===== src/rtl/sp_ram_arbiter.sv =====
// Shares one single-port RAM between the instruction-fetch and load/store ports, one grant per cycle.
// Define SP_RAM_ARB_RR_EN for round-robin arbitration; default is instr priority with a data starvation guard.
module sp_ram_arbiter #(
  parameter int          MEM_SIZE     = 65536,
  parameter logic [31:0] MEM_START    = 32'h0000_0000,
  parameter int          STARVE_LIMIT = 4
) (
  input  logic        clk_sys,
  input  logic        rst_sys,
  input  logic        instr_req,
  output logic        instr_gnt,
  input  logic [31:0] instr_addr,
  output logic        instr_rvalid,
  output logic [31:0] instr_rdata,
  output logic        instr_err,
  input  logic        data_req,
  output logic        data_gnt,
  input  logic        data_we,
  input  logic [3:0]  data_be,
  input  logic [31:0] data_addr,
  input  logic [31:0] data_wdata,
  output logic        data_rvalid,
  output logic [31:0] data_rdata,
  output logic        data_err,
  output logic        mem_req,
  output logic        mem_write,
  output logic [3:0]  mem_be,
  output logic [31:0] mem_addr,
  output logic [31:0] mem_wdata,
  input  logic        mem_rvalid,
  input  logic [31:0] mem_rdata
);
  localparam logic [31:0] WIN_MASK = ~(32'(MEM_SIZE) - 32'd1);

  logic data_win;
  logic instr_in_win;
  logic data_in_win;
  logic trk_valid;
  logic trk_data;
  logic trk_err;

  // RAM responses have fixed one-cycle latency, so the tracker alone times the reply.
  logic unused_mem_rvalid;
  assign unused_mem_rvalid = mem_rvalid;

  assign instr_in_win = (instr_addr & WIN_MASK) == MEM_START;
  assign data_in_win  = (data_addr & WIN_MASK) == MEM_START;

`ifdef SP_RAM_ARB_RR_EN
  logic last_data;

  assign data_win = data_req && (!instr_req || !last_data);

  // Reset value "data" lets instr take the first contended cycle.
  always_ff @(posedge clk_sys or posedge rst_sys) begin
    if (rst_sys) begin
      last_data <= 1'b1;
    end else if (instr_req && data_req) begin
      last_data <= data_win;
    end
  end
`else
  localparam logic [3:0] STARVE_MAX = 4'(STARVE_LIMIT);
  logic [3:0] starve_cnt;

  assign data_win = data_req && (!instr_req || (starve_cnt == STARVE_MAX));

  always_ff @(posedge clk_sys or posedge rst_sys) begin
    if (rst_sys) begin
      starve_cnt <= 4'd0;
    end else if (!data_req || data_gnt) begin
      starve_cnt <= 4'd0;
    end else if (starve_cnt != STARVE_MAX) begin
      starve_cnt <= starve_cnt + 4'd1;
    end
  end
`endif

  assign data_gnt  = data_win && !rst_sys;
  assign instr_gnt = instr_req && !data_win && !rst_sys;

  // Out-of-window grants never touch the RAM; only the error response is scheduled.
  always_comb begin
    mem_req   = 1'b0;
    mem_write = 1'b0;
    mem_be    = 4'h0;
    mem_addr  = 32'h0;
    mem_wdata = 32'h0;
    if (data_gnt && data_in_win) begin
      mem_req   = 1'b1;
      mem_write = data_we;
      mem_be    = data_be;
      mem_addr  = data_addr;
      mem_wdata = data_wdata;
    end else if (instr_gnt && instr_in_win) begin
      mem_req   = 1'b1;
      mem_be    = 4'hF;
      mem_addr  = instr_addr;
    end
  end

  always_ff @(posedge clk_sys or posedge rst_sys) begin
    if (rst_sys) begin
      trk_valid <= 1'b0;
      trk_data  <= 1'b0;
      trk_err   <= 1'b0;
    end else begin
      trk_valid <= instr_gnt || data_gnt;
      trk_data  <= data_gnt;
      trk_err   <= data_gnt ? !data_in_win : !instr_in_win;
    end
  end

  assign instr_rvalid = trk_valid && !trk_data;
  assign instr_err    = instr_rvalid && trk_err;
  assign instr_rdata  = (instr_rvalid && !trk_err) ? mem_rdata : 32'h0;

  assign data_rvalid  = trk_valid && trk_data;
  assign data_err     = data_rvalid && trk_err;
  assign data_rdata   = (data_rvalid && !trk_err) ? mem_rdata : 32'h0;
endmodule


===== config.mk =====
export PLATFORM = asap7
export DESIGN_NAME = sp_ram_arbiter
export DESIGN_NICKNAME = d
export VERILOG_FILES = /design/src/rtl/sp_ram_arbiter.sv
export SDC_FILE = /design/constraint.sdc
export NUM_CORES = 1
export LEC_CHECK = 0
export ABC_AREA = 1
export ABC_CLOCK_PERIOD_IN_PS = 250
export CAP_MARGIN = 30
export CORE_ASPECT_RATIO = 1.2
export CORE_UTILIZATION = 55
export CORNER = BC
export CTS_CLUSTER_SIZE = 24
export DETAILED_ROUTE_END_ITERATION = 7
export DONT_BUFFER_PORTS = 1
export MAX_ROUTING_LAYER = M5
export PLACE_DENSITY_LB_ADDON = 0.25
export SYNTH_ARGS = -nofsm -noshare
export SYNTH_HDL_FRONTEND = slang
export SYNTH_SLANG_ARGS = --single-unit

===== constraint.sdc =====
# times in ps, capacitances in fF
create_clock -name clk_sys -period 250 [get_ports clk_sys]
set_input_delay 37.5 -clock clk_sys [delete_from_list [all_inputs] [get_ports clk_sys]]
set_output_delay 37.5 -clock clk_sys [all_outputs]
set_load 5 [all_outputs]

Yosys cells after proc, flatten, opt, wreduce, memory -nomap -nowiden
Cells that the tools add are included.

word-level totals
  memories = 0
  memory bits (writable) = 0
  bits in read-only memories = 0
  output and inout port bits = 140
  flip-flop bits (word level) = 7
  latch bits = 0
  bits of input ports = 138

operators by class
  reduce and logical (&&, ||, !) cells = 26
  equality and inequality tests = 2
  bitwise gates (word level) = 0
  shift-type cells = 0
  magnitude comparators = 0
  divide/modulo/power cells = 0
  multipliers = 0
  add/sub/neg operators = 1
  muxes and demuxes = 13

operators with widths
  operator                                                                 count
  32-bit 2-to-1 mux                                                        5
  32-bit zero test                                                         2
  4-bit 2-to-1 mux                                                         4
  1-bit logical AND                                                        12
  1-bit zero test                                                          8
  4-bit by 1-bit adder with 4-bit output, second input constant            1
  4-bit by 3-bit == test with 1-bit output, second input constant          1
  1-bit 2-to-1 mux                                                         4
  4-bit by 3-bit inequality test with 1-bit output, second input constant  1
  1-bit logical OR                                                         3
  2-bit nonzero test                                                       1

Longest topological paths before layout
Gate-level depths: netlist (run 1).

  depth in word-level cells = 9
  depth in mapped cells = 8
  depth with buffers taken out = 7

Worst setup path before layout (run 1)
OpenSTA, ideal clock, no wires.

  path kind = reg2out
  start = reg starve_cnt[0]
  end = out mem_addr[11]
  path slack = 52.8 ps
  stages on the path, launching flop included = 7
  buffers on the path = 1
  required time = 212.5 ps
  arrival = 159.7 ps
  cells stage by stage = DFFASRHQNx1 -> AND2x4 -> AOI21x1 -> NOR3x2 -> BUFx4f -> NAND3x1 -> NAND2x1

between the ends
  cells in the longest elaborated chain, start to end = 9
  elaborated cells between the ends (all ways) = 11
  classes of those cells = 1 x eq/ne; 2 x mux; 8 x reduce/logical

ends and longest elaborated chain
  element                                     RTL line  source
  start, declared                             64        logic [3:0] starve_cnt;
  start signal, assigned                      74        starve_cnt <= starve_cnt + 4'd1;
  4-bit by 3-bit == test with 1-bit output *  66        assign data_win = data_req && (!instr_req || (starve_cnt == STARVE_MAX));
  1-bit logical OR *                          66
  1-bit logical AND *                         66
  1-bit zero test                             80        assign instr_gnt = instr_req && !data_win && !rst_sys;
  1-bit logical AND (2 in series)             80
  1-bit logical AND                           95        end else if (instr_gnt && instr_in_win) begin
  32-bit 2-to-1 mux                           95
  32-bit 2-to-1 mux *                         89        if (data_gnt && data_in_win) begin
  end, declared                               28        output logic [31:0] mem_addr,

Every way passes the cells marked *; elsewhere a longest branch is shown, timed or not.

Worst setup path in the final report (run 1)
  start = reg starve_cnt[0]
  end = out mem_addr[4]

The elaborated chain is that of the path after synthesis.

==> impl_results.md, run 1 <==
- Dpl cells: about 420
- Clock Latency Late Sink: 27 ps
- WP depth: 6
- Post-synth top flop: DFFASRHQNx1
- Clock buffer count from CTS: 3
- WHS: around 12 ps
- Via density: around 6.5
- Worst EP required: roughly 210 ps
- Pleak: about 22 nW
- Critical path fanouts, max: 32
- CP Capture Point: mem_addr[4]
- Die area: 87.14 um2
- Vias: between 2000 and 3000
- R2R Path End: trk_data$_DFF_PP0_
- Grt ovf: 0
- Min-delay worst type: in2reg
- Global placer's final weighted congestion: approximately 0.66
- R2R Setup Slk: about 99 ps
- Kind of critical path: reg2out
- Share of cells above drive strength 1: 0.2658
- Routed length per instance: approximately 2.3 um
- Synth warn: 1
- Largest net degree at the start of global routing: 33
- Root Buffer: BUFx2
- Clock sink count: 7
- Synth top area share: 0.2695
- Power Total: between 100 and 150 uW
- N_diodes: 0
- Run status: complete, no violations
- Worst vdd rail ir drop: roughly 1.6 mV
- F_max: between 4000 and 5000 MHz
- Hold Violations, Final: 0
- Hold path startpoint: data_req
- Longest Clk Path Bufs: 2
- Die Y: 10.03 um
- Crit share post-route: 0.9865
- Period minus WS final: 246.6 ps
- First-pass GRT wire length: 1387 um
- Worst setup startpoint: starve_cnt[0]$_DFFE_PP0P_
- Sequential element share of the synthesized area: 0.08983
- Fin cells: between 400 and 500
- TritonCTS clock tree: built
- Ys async rst share: 1.000
- CP max stage cell: DFFASRHQNx1
- Syn Area/Cell: 0.09879 um2
- Core area: ~52 um2
- Reg-to-reg startpoint: starve_cnt[0]$_DFFE_PP0P_
- Slowest Stage Delay on Critical Path: about 53 ps
- Sum Neg Setup Slack: 0 ps
- Final design area excluding fillers: ~36 um2
- Setup violations, final: 0
- PwrDens: approximately 3500 nW/um2
- Post-DP Area: roughly 36 um2
- Top cells by area, synth: NOR2x1 (27%), NAND3x1 (17%), AND3x1 (10%)
- Post-route ant nets: 0
- Count leader, synth: NOR2x1
- Worst path buffer plus inverter count: 1
- H-tree Lvls: 1
- RSZ-0062 raised after global routing: false
- Worst setup EP type: output pin
- Netlist Area Pre-Place: 29.54 um2
- Most frequent cells after synthesis: NOR2x1 (91), INVx1 (42), AND3x1 (34)
- Max-cap violations: 0
- Starting Density: 0.5680
- Worst-path cell chain: AND2x4 > AOI21x1 > NOR3x2 > BUFx10 > NAND3x1 > NAND2x1
- Vias in the first global route: between 2000 and 3000
- Seq cells post-synth: 7
- Synth Instances: roughly 300
- WP data arrival: approximately 210 ps
- Area leader, netlist: NOR2x1
- Layout area overhead: 23.45%
- Overall Global Routing Usage: 0.1635
- Std cell rows: 29
- Routed wire length: a little under 1000 um
- IO Count: around 280
- Iter 0 DRT Violations: 63
- Drt drc: 0
- Post-DP HPWL: 865.3 um
- CP Launch Type: flip-flop
- DRT Pass-1 Iters: 2
- Max Slew Vio Count: 0
- Reg clk slew, reported paths: between 10 and 15 ps
- Worst slew pin tran: 62.48 ps
- Worst relative slew slack: 0.8048
- Path depth of the worst reg2reg path: 4
- Setup Skew: between 1.5 and 2 ps
- Die Wd: 8.690 um
- Nets: between 500 and 600
- Unique masters post-synth: 25
- Critical path's top delay family: simple AND/OR/NAND/NOR gates
- IO buf count: 0
[timing repair]
item	in CTS	in global routing
hold buffers	1	0
hold endpoints to repair	3	0
setup endpoints to repair	0	22
gates resized for setup	0	6
setup buffers	0	1
[placed cells by master, fill, tap and decap left out]
master	netlist	layout
NOR2x1	91	91
BUFx3	3	72
INVx1	42	42
AND3x1	34	34
NAND3x1	32	31
NAND2x1	33	29
TIELOx1	1	16
DFFASRHQNx1	7	7
TIEHIx1	1	7
OAI21x1	5	5
NAND2x2	1	5
BUFx2	26	5
AOI21x1	3	3
AND2x2	3	3
INVx2	2	2
XOR2x2	2	2
NOR3x1	2	2
BUFx6f	2	2
AO21x1	1	1
AND2x4	1	1
NOR3x2	1	1
INVx3	1	1
NAND3x2	0	1
OA21x2	1	1
BUFx10	0	1
[area by class of cell]
class | instances | area, um2
clock buffer | 4 | 0.2916
inverter | 45 | 2.027
tap | 58 | 1.691
tie | 23 | 1.006
timing repair buffer | 76 | 6.867
multi-input combinational | 210 | 21.93
fill | 286 | 15.54
sequential | 7 | 2.654
[cell families after synthesis]
family,share of synthesized area
AOI/OAI and AO/OA,0.03801
xor gates and xnor gates,0.01086
buffers and inverters,0.1772
DFF,0.08983
other,0.002962
and+or+nand+nor,0.6811
[worst register-to-register path, stage by stage, from the launching register on]
cell and delay (ps):
DFFASRHQNx1 53, AND2x4 24, AOI21x1 14, NOR3x2 18
BUFx3 31
[power by group]
part | internal [mW] | switching (mW) | total [mW]
clock | 0.0210 | 0.0150 | 0.0361
combinational | 0.0140 | 0.0433 | 0.0573
sequential | 0.0307 | 0.00225 | 0.0329
[sequential cells by signal, indices dropped and copies added (netlist names)]
signal	count
starve_cnt	4
trk_err	1
trk_data	1
trk_valid	1
[per-stage QoR]
stage / util / worst slack [ps]
floorplan: - / 52.83
global placement: 0.6843 / 36.28
detailed placement: 0.6843 / 33.91
CTS: 0.6913 / 2.809
global route: 0.7011 / 0.3264
finish: 0.7011 / 3.367
[worst min path at each step]
stage                                      endpoint  depth (start not counted)  slack [ps]
after floorplan           starve_cnt[0]$_DFFE_PP0P_                          1          35
after global placement    starve_cnt[3]$_DFFE_PP0P_                          1          35
after detailed placement  starve_cnt[1]$_DFFE_PP0P_                          1          35
after CTS                       trk_valid$_DFF_PP0_                          1          12
after global routing            trk_valid$_DFF_PP0_                          1          12
final                           trk_valid$_DFF_PP0_                          1          12
[metal layers]
metal | vias to the layer above | routed length (um) | GRT usage
M1 | 1000 | - | -
M2 | 1263 | 292 | 0.2330
M3 | 335 | 366 | 0.2099
M4 | 145 | 160 | 0.09074
M5 | 0 | 143 | 0.09484
M6 | 0 | 0 | -
M7 | - | 0 | -
(Power assumes the default switching activity.)
==> run 2: changes to the inputs <==
--- a/config.mk
+++ b/config.mk
@@ -9,6 +9,7 @@
 export ABC_CLOCK_PERIOD_IN_PS = 250
 export CAP_MARGIN = 30
 export CORE_ASPECT_RATIO = 1.2
+export CORE_MARGIN = 1.2
 export CORE_UTILIZATION = 55
 export CORNER = BC
 export CTS_CLUSTER_SIZE = 24
==> impl_results.md, run 2 (synthesized netlist as in run 1, its figures left out) <==
- Core area: between 50 and 60 um2
- Power Total: roughly 130 uW
- Post-DP HPWL: 833.2 um
- F_max: 4157 MHz
- Pleak: 22.33 nW
- Setup violations, final: 0
- Longest Clk Path Bufs: 2
- Fin cells: 429
- Fillers: 277
- Kind of critical path: reg2out
- WP data arrival: ~200 ps
- Max-cap violations: 0
- IO buf count: 0
- DR WL M4: ~160 um
- Die Y: roughly 10 um
- Internal power: between 60 and 70 uW
- Drt drc: 0
- Largest net degree at the start of global routing: 33
- Reg power frac: 0.255
- Layout area overhead: 24.78%
- RSZ-0062 raised after global routing: false
- Overall Global Routing Usage: 0.1402
- Worst setup EP type: output pin
- Hold depth: 1
- Commonest non-fill, non-tap cell in the layout: NOR2x1
- Vias in the first global route: approximately 2700
- Die area: between 90 and 100 um2
- Most frequent CP cell: NAND2x1
- Hold Violations, Final: 0
- Clk pwr share: 0.282
- Routed length per instance: 2.126 um
- Period minus WS final: approximately 240 ps
- Reg clk slew, reported paths: around 11 ps
- TritonCTS clock tree: built
- Via density: between 6 and 7
- Worst-path cell chain: NAND2x1 > OAI21x1 > AOI21x1 > BUFx3 > NAND3x1 > NAND2x1
- WHS Endpoint: trk_valid$_DFF_PP0_
- First-pass GRT wire length: 1292 um
- Starting Density: 0.5680
- Slowest Stage Delay on Critical Path: between 50 and 60 ps
- Max Slew Vio Count: 0
- Worst EP required: ~210 ps
- Grt ovf: 0
- Largest register FFs: 4
- Critical path fanouts, max: 6
- Nets: 510
- Setup WS post-layout: between 9 and 10 ps
- Net Sw Power: roughly 61 uW
- Area of the multi-input gates: approximately 22 um2
- R2R Path End: trk_err$_DFF_PP0_
- Min-delay worst type: in2reg
- Pre-CTS setup slack: slightly above 30 ps
- M2 Routed Length: roughly 280 um
- Routed wire length: roughly 900 um
- Clock buffer count from CTS: 3
- Dpl cells: roughly 420
- H-tree Lvls: 1
- Clock sink count: 7
- Path depth of the worst reg2reg path: 6
- Comb pwr share: 0.463
- Vias: 2688
- Share of cells above drive strength 1: 0.2695
- IO Count: around 280
- DRT Pass-1 Iters: 2
- Clock Latency Late Sink: roughly 27 ps
- R2R Setup Slk: around 90 ps
- Worst vdd rail ir drop: roughly 1.2 mV
- Std cell rows: 29
- Net Sw Frac: 0.4736
- Most frequent cells in the layout: NOR2x1 (91), BUFx3 (75), INVx1 (42)
- Worst slew pin tran: approximately 62 ps
- Root Buffer: BUFx2
- Top reg by flops: starve_cnt
- CP max stage cell: DFFASRHQNx1
- Global placer's final weighted congestion: approximately 0.63
- Iter 0 DRT Violations: 21
- Area occupied by registers: approximately 2.7 um2
- Post-route ant nets: 0
- Setup Skew: roughly 1.5 ps
- N_diodes: 0
- Crit share post-route: 0.9621
- Hold path startpoint: data_req
- PwrDens: between 3000 and 4000 nW/um2
- Die Wd: 9.090 um
- M3 routed WL: between 300 and 400 um
- CP Launch Type: flip-flop
- Worst relative slew slack: 0.8050
- Run status: complete, no violations
- Reg-to-reg startpoint: starve_cnt[0]$_DFFE_PP0P_
-- run 2: cell types whose count changed in the layout (fill, tap and decap cells not counted), moves of 2 or more --
cell and delta:
BUFx3 +3, BUFx6f +4, NAND2x1 +2, NAND2x2 -2
-- run 2: worst max-delay path by stage --
stage	from	end	depth (start not counted)
finish	starve_cnt[0]$_DFFE_PP0P_	mem_addr[4]	6
global route	starve_cnt[2]$_DFFE_PP0P_	mem_addr[14]	7
CTS	starve_cnt[0]$_DFFE_PP0P_	mem_wdata[15]	5
detailed placement	starve_cnt[0]$_DFFE_PP0P_	mem_req	6
global placement	starve_cnt[0]$_DFFE_PP0P_	mem_req	6
floorplan	starve_cnt[0]$_DFFE_PP0P_	mem_addr[11]	6
-- run 2: per-stage QoR --
| stage | hold slack [ps] | TNS [ps] | instance area, um2 | utilization |
|---|---|---|---|---|
| after floorplan | 34.76 | 0 | 30.46 | - |
| after global placement | 35.54 | 0 | 35.94 | 0.6911 |
| after detailed placement | 35.45 | 0 | 35.94 | 0.6911 |
| after CTS | 12.48 | -21.05 | 36.42 | 0.7003 |
| after global routing | 12.04 | 0 | 36.86 | 0.7087 |
| final | 13.38 | 0 | 36.86 | 0.7087 |
-- run 2: timing repair --
item,4_1_cts,5_1_grt
cloned,0,0
hold endpoints to repair,7,0
setup buffers,0,5
setup endpoints to repair,1,44
gates resized for setup,2,0
hold buffers,1,0
pin swaps,0,2
-- run 2: area by class of cell --
type	instances	share of cell area
clock buffers	4	0.007911
multi-input cells	210	0.5882
well taps	58	0.04589
repair buffers	82	0.2037
flip-flops and latches	7	0.07199
inverters	45	0.05498
tie cells	23	0.02729
-- run 2: per-layer routing --
| layer | part of all wire | track usage |
|---|---|---|
| M7 | 0 | - |
| M3 | 0.37 | 0.1808 |
| M2 | 0.31 | 0.2046 |
| M5 | 0.14 | 0.08609 |
| M4 | 0.17 | 0.06625 |
| M6 | 0 | - |
-- run 2: worst max-delay path: cells and delay by family, from the launching register on --
kind	cells	cell delay, ps
buf+inv	1	27
compound gates	2	35
flops	1	53
simple gates	3	58
-- run 2: power groups by stage --
stage	Sequential (mW)	Combinational, mW	Clock [mW]
6_report	0.0329	0.0595	0.0363
4_1_cts	0.0329	0.0573	0.0370
5_1_grt	0.0330	0.0622	0.0385
3_3_place_gp	0.0334	0.0559	0
2_1_floorplan	0.0333	0.0610	0
3_5_place_dp	0.0335	0.0565	0
==> run 3: changes to the inputs <==
--- a/config.mk
+++ b/config.mk
@@ -6,7 +6,7 @@
 export NUM_CORES = 1
 export LEC_CHECK = 0
 export ABC_AREA = 1
-export ABC_CLOCK_PERIOD_IN_PS = 250
+export ABC_CLOCK_PERIOD_IN_PS = 260
 export CAP_MARGIN = 30
 export CORE_ASPECT_RATIO = 1.2
 export CORE_MARGIN = 1.2
==> constraint.sdc (replaced) <==
# times in ps, capacitances in fF
create_clock -name clk_sys -period 260 [get_ports clk_sys]
set_input_delay 39 -clock clk_sys [delete_from_list [all_inputs] [get_ports clk_sys]]
set_output_delay 39 -clock clk_sys [all_outputs]
set_load 5 [all_outputs]
==> impl_results.md, run 3 (synthesized netlist as in run 1, its figures left out) <==
- Path depth of the worst reg2reg path: 6
- Reg-to-reg startpoint: starve_cnt[0]$_DFFE_PP0P_
- Worst vdd rail ir drop: between 1 and 1.5 mV
- RSZ-0062 raised after global routing: false
- Period minus WS final: 248.3 ps
- Reg clk slew, reported paths: ~11 ps
- Crit share post-route: 0.9550
- Worst EP required: between 200 and 250 ps
- Setup violations, final: 0
- Max Slew Vio Count: 0
- CP Launch Type: flip-flop
- Area of the multi-input gates: 21.56 um2
- Area occupied by registers: between 2 and 3 um2
- Overall Global Routing Usage: 0.1398
- Fin cells: approximately 420
- Std cell rows: 29
- Via density: around 6.4
- N_diodes: 0
- Starting Density: 0.5680
- Sum Neg Setup Slack: 0 ps
- Root Buffer: BUFx2
- Worst slew pin tran: roughly 62 ps
- Max-cap violations: 0
- Fillers: roughly 260
- Worst setup startpoint: starve_cnt[0]$_DFFE_PP0P_
- M3 routed WL: roughly 330 um
- Share of cells above drive strength 1: 0.2438
- DR WL M4: 180 um
- Clock buffer count from CTS: 3
- Post-route ant nets: 0
- R2R Setup Slk: around 86 ps
- Hold Violations, Final: 0
- Post-CTS setup buffers: 0
- IO Count: 278
- Iter 0 DRT Violations: 9
- Die Y: approximately 10 um
- DRT Pass-1 Iters: 2
- H-tree Lvls: 1
- Clock sink count: 7
- Routed length per instance: between 2 and 2.5 um
- Worst setup EP type: output pin
- TritonCTS clock tree: built
- Core Util, Final: 0.6888
- Longest Clk Path Bufs: 2
- WP data arrival: about 210 ps
- Layout area overhead: 21.27%
- Post_cts resized: 0
- Drt drc: 0
- Hold Buf Count CTS: 0
- Most frequent cells in the layout: NOR2x1 (91), BUFx3 (67), INVx1 (42)
- First-pass GRT wire length: around 1300 um
- Setup Skew: around 1.8 ps
- Vias: about 2700
- Clock Latency Late Sink: approximately 28 ps
- Kind of critical path: reg2out
- Core area: approximately 52 um2
- Vias in the first global route: around 2700
- PwrDens: around 3300 nW/um2
- Die area: between 90 and 100 um2
- Largest net degree at the start of global routing: 33
- Nets: 500
- Min-delay worst type: in2async
- F_max: approximately 4000 MHz
- M2 Routed Length: roughly 270 um
- Commonest non-fill, non-tap cell in the layout: NOR2x1
- Die Wd: 9.090 um
- Critical path fanouts, max: 15
- Largest register FFs: 4
- Worst relative slew slack: 0.8048
- Pleak: 21.36 nW
- Global placer's final weighted congestion: 0.6294
- R2R Path End: trk_err$_DFF_PP0_
- Dpl cells: roughly 420
- IO buf count: 0
- Grt ovf: 0
- Run status: complete, no violations
- Top reg by flops: starve_cnt
- Routed wire length: ~900 um
- Post-DP HPWL: between 800 and 900 um
-- run 3: cell count changes in the layout (fill, tap and decap cells not counted) --
cell,delta
NAND2x2,-2
BUFx6f,-1
NAND2x1,+2
BUFx2,-1
BUFx3,-8
-- run 3: worst max-delay path, cell delays in order (launching register included) --
cell         delay [ps]
DFFASRHQNx1          53
NAND2x1              22
OAI21x1              11
AOI21x1              25
BUFx6f               28
NAND3x1              11
NAND2x1              24
-- run 3: area by class of cell --
class / count / area share
tap: 58 / 0.04721
timing repair buffer: 72 / 0.1840
sequential: 7 / 0.07407
inverter: 45 / 0.05657
tie: 23 / 0.02808
clock buffer: 4 / 0.008140
multi-input combinational: 210 / 0.6020
-- run 3: worst max path at each step --
stage	endpoint	cells after the start	slack (ps)
after floorplan	mem_addr[11]	6	61
after global placement	mem_addr[14]	6	45
after detailed placement	mem_addr[7]	7	45
after CTS	mem_addr[7]	6	13
after global routing	mem_addr[14]	6	4
final	mem_addr[7]	6	12
-- run 3: stage by stage --
stage	power (mW)	hold WS, ps	instance area, um2	worst slack (ps)
floorplan	0.09060	36.26	30.46	61.33
global placement	0.08433	36.98	35.53	45.46
detailed placement	0.08492	36.84	35.53	44.94
CTS	0.1197	0.9713	35.82	12.79
global route	0.1245	0.1139	35.82	4.288
finish	0.1196	1.088	35.82	11.70
-- run 3: layer usage --
| layer | track usage | up-vias | share of wire |
|---|---|---|---|
| M7 | - | - | 0 |
| M6 | - | 0 | 0 |
| M4 | 0.07968 | 140 | 0.20 |
| M2 | 0.2019 | 1200 | 0.29 |
| M3 | 0.1753 | 328 | 0.37 |
| M1 | - | 993 | - |
| M5 | 0.08168 | 0 | 0.14 |
-- run 3: power breakdown --
group / leakage (nW) / total [mW] / switching [mW] / internal, mW
combinational: 20.4 / 0.0531 / 0.0409 / 0.0123
sequential: 0.766 / 0.0316 / 0.00211 / 0.0295
clock: 0.174 / 0.0348 / 0.0146 / 0.0202
total: 21.4 / 0.120 / 0.0576 / 0.0620
